--- src/rtl/dmem_pkg.sv ---
// dmem_pkg: shared definitions for the data-memory arbiter slice.
//   - memory geometry (word-address and data widths)
//   - requester port indices (pipeline MEM stage, debug/program loader)
//   - starvation counter width
//   - dmem_req_t: one requester's {req, we, addr, wdata} bundle
package dmem_pkg;

    localparam int DMEM_ADDR_W  = 10;
    localparam int DMEM_DATA_W  = 16;

    localparam int PORT_PIPE    = 0;
    localparam int PORT_DBG     = 1;

    localparam int STARVE_CNT_W = 4;

    typedef struct packed {
        logic                   req;
        logic                   we;
        logic [DMEM_ADDR_W-1:0] addr;
        logic [DMEM_DATA_W-1:0] wdata;
    } dmem_req_t;

endpackage

--- src/rtl/dmem_starve_ctr.sv ---
// dmem_starve_ctr: saturating count of consecutive denied port-1 cycles.
// Ports:
//   clk_i     clock, rising edge
//   rst_i     synchronous active-high reset (count -> 0)
//   inc_i     port 1 requested but was not granted this cycle
//   clr_i     port 1 granted, or not requesting; has priority over inc_i
//   at_max_o  count has reached STARVE_MAX (port 1 must be granted next)
module dmem_starve_ctr
    import dmem_pkg::*;
#(
    parameter int STARVE_MAX = 4
) (
    input  logic clk_i,
    input  logic rst_i,
    input  logic inc_i,
    input  logic clr_i,
    output logic at_max_o
);

    localparam logic [STARVE_CNT_W-1:0] MAX_C = STARVE_CNT_W'(STARVE_MAX);

    logic [STARVE_CNT_W-1:0] cnt_q;
    logic [STARVE_CNT_W-1:0] cnt_d;

    // Next count: clear wins, otherwise increment and stick at MAX_C.
    always_comb begin
        cnt_d = cnt_q;
        if (clr_i) begin
            cnt_d = {STARVE_CNT_W{1'b0}};
        end else if (inc_i && (cnt_q != MAX_C)) begin
            cnt_d = cnt_q + 4'd1;
        end else begin
            cnt_d = cnt_q;
        end
    end

    // Count register with synchronous reset.
    always_ff @(posedge clk_i) begin
        if (rst_i) begin
            cnt_q <= {STARVE_CNT_W{1'b0}};
        end else begin
            cnt_q <= cnt_d;
        end
    end

    assign at_max_o = (cnt_q == MAX_C);

endmodule

--- src/rtl/dmem_arbiter.sv ---
// dmem_arbiter: shares one single-port data memory between the pipeline MEM
// stage (port 0, fixed priority) and the debug/program-loader port (port 1).
// Port 1 is forced a slot once it has been denied STARVE_MAX cycles in a row.
// Grants are combinational; read data is registered back to the winner.
// Ports:
//   Clk, Rst                       clock, synchronous active-high reset
//   req0/we0/addr0/wdata0          port-0 request bundle
//   gnt0, rvalid0, rdata0          port-0 grant (comb), read valid, read data
//   req1/we1/addr1/wdata1          port-1 request bundle
//   gnt1, rvalid1, rdata1          port-1 grant (comb), read valid, read data
//   mem_addr, mem_wdata            to memory; hold last granted values when idle
//   mem_read, mem_write            to memory MemRead / MemWrite
//   mem_rdata                      from memory (combinational read)
module dmem_arbiter
    import dmem_pkg::*;
#(
    parameter int ADDR_W     = DMEM_ADDR_W,
    parameter int DATA_W     = DMEM_DATA_W,
    parameter int STARVE_MAX = 4
) (
    input  logic              Clk,
    input  logic              Rst,
    input  logic              req0,
    input  logic              we0,
    input  logic [ADDR_W-1:0] addr0,
    input  logic [DATA_W-1:0] wdata0,
    output logic              gnt0,
    output logic              rvalid0,
    output logic [DATA_W-1:0] rdata0,
    input  logic              req1,
    input  logic              we1,
    input  logic [ADDR_W-1:0] addr1,
    input  logic [DATA_W-1:0] wdata1,
    output logic              gnt1,
    output logic              rvalid1,
    output logic [DATA_W-1:0] rdata1,
    output logic [ADDR_W-1:0] mem_addr,
    output logic [DATA_W-1:0] mem_wdata,
    output logic              mem_read,
    output logic              mem_write,
    input  logic [DATA_W-1:0] mem_rdata
);

    dmem_req_t         port_req_s [2];
    dmem_req_t         sel_s;
    logic [1:0]        gnt_s;
    logic              any_gnt_s;
    logic              force1_s;
    logic              rd_cap0_s;
    logic              rd_cap1_s;

    logic [ADDR_W-1:0] addr_hold_q;
    logic [DATA_W-1:0] wdata_hold_q;
    logic              rvalid0_q;
    logic              rvalid1_q;
    logic [DATA_W-1:0] rdata0_q;
    logic [DATA_W-1:0] rdata1_q;

    assign port_req_s[PORT_PIPE] = '{req: req0, we: we0, addr: addr0, wdata: wdata0};
    assign port_req_s[PORT_DBG]  = '{req: req1, we: we1, addr: addr1, wdata: wdata1};

    // Starvation tracking: every cycle port 1 waits while requesting counts up.
    dmem_starve_ctr #(
        .STARVE_MAX (STARVE_MAX)
    ) u_starve (
        .clk_i    (Clk),
        .rst_i    (Rst),
        .inc_i    (req1 & ~gnt_s[PORT_DBG]),
        .clr_i    (gnt_s[PORT_DBG] | ~req1),
        .at_max_o (force1_s)
    );

    // Grant decision: forced port 1, else fixed priority port 0, else port 1.
    always_comb begin
        gnt_s = 2'b00;
        if (Rst) begin
            gnt_s = 2'b00;
        end else if (force1_s && req1) begin
            gnt_s[PORT_DBG] = 1'b1;
        end else if (req0) begin
            gnt_s[PORT_PIPE] = 1'b1;
        end else if (req1) begin
            gnt_s[PORT_DBG] = 1'b1;
        end else begin
            gnt_s = 2'b00;
        end
    end

    assign any_gnt_s = gnt_s[PORT_PIPE] | gnt_s[PORT_DBG];

    // Select the winning request bundle.
    always_comb begin
        sel_s = port_req_s[PORT_PIPE];
        if (gnt_s[PORT_DBG]) begin
            sel_s = port_req_s[PORT_DBG];
        end else begin
            sel_s = port_req_s[PORT_PIPE];
        end
    end

    // Memory drive: idle cycles present the last granted address/data with
    // both strobes low so a wandering requester address cannot cause a write.
    always_comb begin
        mem_addr  = addr_hold_q;
        mem_wdata = wdata_hold_q;
        mem_read  = 1'b0;
        mem_write = 1'b0;
        if (any_gnt_s) begin
            mem_addr  = sel_s.addr;
            mem_wdata = sel_s.wdata;
            mem_read  = ~sel_s.we;
            mem_write = sel_s.we;
        end else begin
            mem_addr  = addr_hold_q;
            mem_wdata = wdata_hold_q;
            mem_read  = 1'b0;
            mem_write = 1'b0;
        end
    end

    assign rd_cap0_s = gnt_s[PORT_PIPE] & ~we0;
    assign rd_cap1_s = gnt_s[PORT_DBG]  & ~we1;

    // Held memory address/data and per-port read capture registers.
    always_ff @(posedge Clk) begin
        if (Rst) begin
            addr_hold_q  <= {ADDR_W{1'b0}};
            wdata_hold_q <= {DATA_W{1'b0}};
            rvalid0_q    <= 1'b0;
            rvalid1_q    <= 1'b0;
            rdata0_q     <= {DATA_W{1'b0}};
            rdata1_q     <= {DATA_W{1'b0}};
        end else begin
            if (any_gnt_s) begin
                addr_hold_q  <= sel_s.addr;
                wdata_hold_q <= sel_s.wdata;
            end
            rvalid0_q <= rd_cap0_s;
            rvalid1_q <= rd_cap1_s;
            if (rd_cap0_s) begin
                rdata0_q <= mem_rdata;
            end
            if (rd_cap1_s) begin
                rdata1_q <= mem_rdata;
            end
        end
    end

    assign gnt0    = gnt_s[PORT_PIPE];
    assign gnt1    = gnt_s[PORT_DBG];
    // A reset arriving in the valid cycle discards the read immediately.
    assign rvalid0 = rvalid0_q & ~Rst;
    assign rvalid1 = rvalid1_q & ~Rst;
    assign rdata0  = rdata0_q;
    assign rdata1  = rdata1_q;

endmodule

--- config.mk ---
export PLATFORM = asap7
export DESIGN_NAME = dmem_arbiter
export DESIGN_NICKNAME = d
export VERILOG_FILES = /design/src/rtl/dmem_pkg.sv /design/src/rtl/dmem_starve_ctr.sv /design/src/rtl/dmem_arbiter.sv
export SDC_FILE = /design/constraint.sdc
export NUM_CORES = 1
export LEC_CHECK = 0
export ABC_AREA = 1
export BUFFER_PORTS_ARGS = -buffer_cell BUFx2_ASAP7_75t_R
export CAP_MARGIN = 10
export CORE_MARGIN = 0.5
export CORE_UTILIZATION = 35
export CORNER = TC
export DETAILED_ROUTE_END_ITERATION = 7
export PLACE_DENSITY = 0.66
export RECOVER_POWER = 25
export SLEW_MARGIN = 5
export SYNTH_ARGS = -nofsm -noshare
export SYNTH_HDL_FRONTEND = slang
export SYNTH_SLANG_ARGS = --single-unit
--- constraint.sdc ---
# times in ps, capacitances in fF
create_clock -name Clk -period 470 [get_ports Clk]
set_input_delay 23.5 -clock Clk [delete_from_list [all_inputs] [get_ports Clk]]
set_output_delay 23.5 -clock Clk [all_outputs]
set_load 5 [all_outputs]
==> results.md <==
* Status: complete, no violations
* Post-synthesis adder-cell area fraction at 0%
* Clock Skew at 3.55 ps
* Worst setup EP type: output pin
* Initial drt markers at 32
* Crit Path Class: reg -> out
* Core Util, Final at 47.9%
* Routed wire length at 1230 µm
* Mean routed wirelength per cell at 1.59 µm
* Wire length on M4 at 141 µm
* Fin. max-slew vios at 0
* First-pass GRT wire length at 2030 µm
* H-Tree Depth at 3
* Setup TNS at 0 ps
* Most frequent cells in the layout: BUFx2 (210), INVx1 (90), AOI21x1 (73)
* Root buffer cell: BUFx4
* Worst rel slew slack at 22.2%
* Layout cell share with drive strength beyond 1 at 42.1%
* Die Width at 13.7 µm
* Worst Tran Pin Value at 249 ps
* Peak Freq at 2450 MHz
* CTS Buf Count at 9
* CTS tree: built
* Worst endpoint data arrival time at 385 ps
* Synth cell types at 20
* RSZ-0062 raised after global routing: no
* # nets final at 749
* CP startpoint kind: flop
* DP Area at 67.6 µm²
* Simple-gate portion of the synthesized area at 30.0%
* R2r setup slk at 171 ps
* Synth warn at 1
* Worst reg2reg path endpoint: wdata_hold_q[5]
* TritonRoute pass-1 iters at 4
* DRT antenna net count at 0
* I/O pin total at 138
* M3 WL at 583 µm
* PortBufs at 137
* Die area at 188 µm²
* Post-CTS Setup Bufs at 0
* Wl on M2 at 461 µm
* Most common cell after layout, fill and taps aside: BUFx2
* Total core area at 157 µm²
* All-layer global routing usage at 8.27%
* Design Area, Final at 75.2 µm²
* HP Class: in -> reg
* Crit path max fanout at 20
* Cts hold-fix bufs at 62
* FILL cells at 782
* Avg Vias per Cell at 5.74
* ANT cells at 0
* Post-Synthesis Cells at 475
* # rows at 46
* CP Launch Point: u_starve.cnt_q[2]
* Clock sink count at 64
* Syn_nets at 549
* CP required at 447 ps
* Post-route clock period utilization at 86.8%
* Vias in the first global route at 4556
* Syn Std Cell Area at 56.6 µm²
* Resize count post-CTS at 0
* DPL Wire Length at 864 µm
* RR Startpoint: u_starve.cnt_q[3]
* VDD IR max at 1.83 mV
* Vias post-DR at 4430
* Final Hold Viols at 0
* Register area share after synthesis at 33.0%
* PD cells at 5980 mW/mm²
* Grt total ovfl at 0
* Synthesized flop and latch total at 64
* Main combinational cell family by area after synthesis: simple AND/OR/NAND/NOR gates
* LEAKAGE at 0.0624 µW
* Worst Setup EP: mem_addr[7]
* Compound-cell area share of the yosys netlist at 25.0%
* CTS Buffer Depth at 2
* Residual DRC at 0
* Die height at 13.7 µm
* Syn_area_per_cell at 0.119 µm²
* Max Cap Viol at 0
* Initial core utilization at 36.1%
* Setup-failing EPs final at 0
* Hold Path Depth at 5
* Tmin final at 408 ps
* Gpl congestion at 0.539
* Worst-Skew Late Latency at 63 ps
* Synthesis-to-layout area growth at 32.9%
* Post-synthesis xor/xnor area fraction at 0.566%
* Largest net degree at the start of global routing at 45
* Clock transition at the registers of the reported paths at 22 ps
* Worst reg2reg path depth at 7
[power by group]
group	leakage, µW	internal (µW)	total [µW]	switching (µW)
logic	0.0448	46.4	118	72.1
registers	0.0142	170	173	2.58
clock network	0.00328	96.4	159	62.1
total	0.0624	313	450	137
[per-stage QoR]
step	power (µW)	setup WS (ps)	hold slack [ps]	instances
4_1_cts	452	58.1	0.0448	762
3_3_place_gp	287	137	51.5	684
6_report	450	62.0	2.80	772
2_1_floorplan	260	176	29.7	475
3_5_place_dp	288	131	52.1	684
5_1_grt	464	42.8	0.0140	772
[metal layers]
metal	GRT usage [%]	up-vias	part of all wire [%]
M2	16.6	2253	38
M7	0	-	0
M5	2.37	0	3.3
M3	16.5	254	48
M1	-	1858	-
M6	0	0	0
M4	4.79	65	11
[worst min path at each step]
stage                   from              end
2_1_floorplan  mem_rdata[10]       rdata0[10]
3_3_place_gp    mem_rdata[4]        rdata0[4]
3_5_place_dp    mem_rdata[5]        rdata0[5]
4_1_cts         mem_rdata[4]        rdata1[4]
5_1_grt            wdata0[6]  wdata_hold_q[6]
6_report            addr0[4]   addr_hold_q[4]
[logic make-up (layout without fill, tap and decap cells)]
kind of cell	Yosys count	after routing
compound gates	121	121
simple gates	168	168
flops	64	64
buf+inv	120	325
xor+xnor	2	2
[area by class of cell]
type	count	area (µm²)	area share, %
Multi-Input combinational cell	291	31.5	41.8
Sequential cell	64	18.7	24.8
Inverter	93	4.17	5.54
Clock buffer	15	2.30	3.06
Clock inverter	1	0.102	0.136
Tap cell	92	2.68	3.57
Timing Repair Buffer	216	15.8	21.1
[worst max-delay path: stages (launching register included)]
cell      delay (ps)
DFFHQNx1          62
INVx2             22
NAND2x1           21
OAI21x1           52
BUFx3             60
AOI21x1           20
OAI21x1           28
NAND2x1           14
BUFx2             29
[registers in the layout (all words and copies together) (netlist names)]
register and count:
wdata_hold_q 16, rdata1 16, rdata0 16, rvalid0_q 1, rvalid1_q 1, addr_hold_q 10, u_starve.cnt_q 4
[synth_stat cells (all sizes together)]
library cell | n | area [µm²]
BUF | 27 | 2.35
NAND2 | 72 | 6.47
NOR3 | 26 | 4.17
XOR2 | 2 | 0.321
DFFHQN | 64 | 18.7
NOR2 | 25 | 2.30
AOI21 | 73 | 8.51
OR2 | 26 | 2.27
OAI21 | 47 | 5.48
AND2 | 17 | 1.49
INV | 93 | 4.16
AOI22 | 1 | 0.146
AND3 | 2 | 0.292
Note: power is estimated with default switching activity, not from simulation.
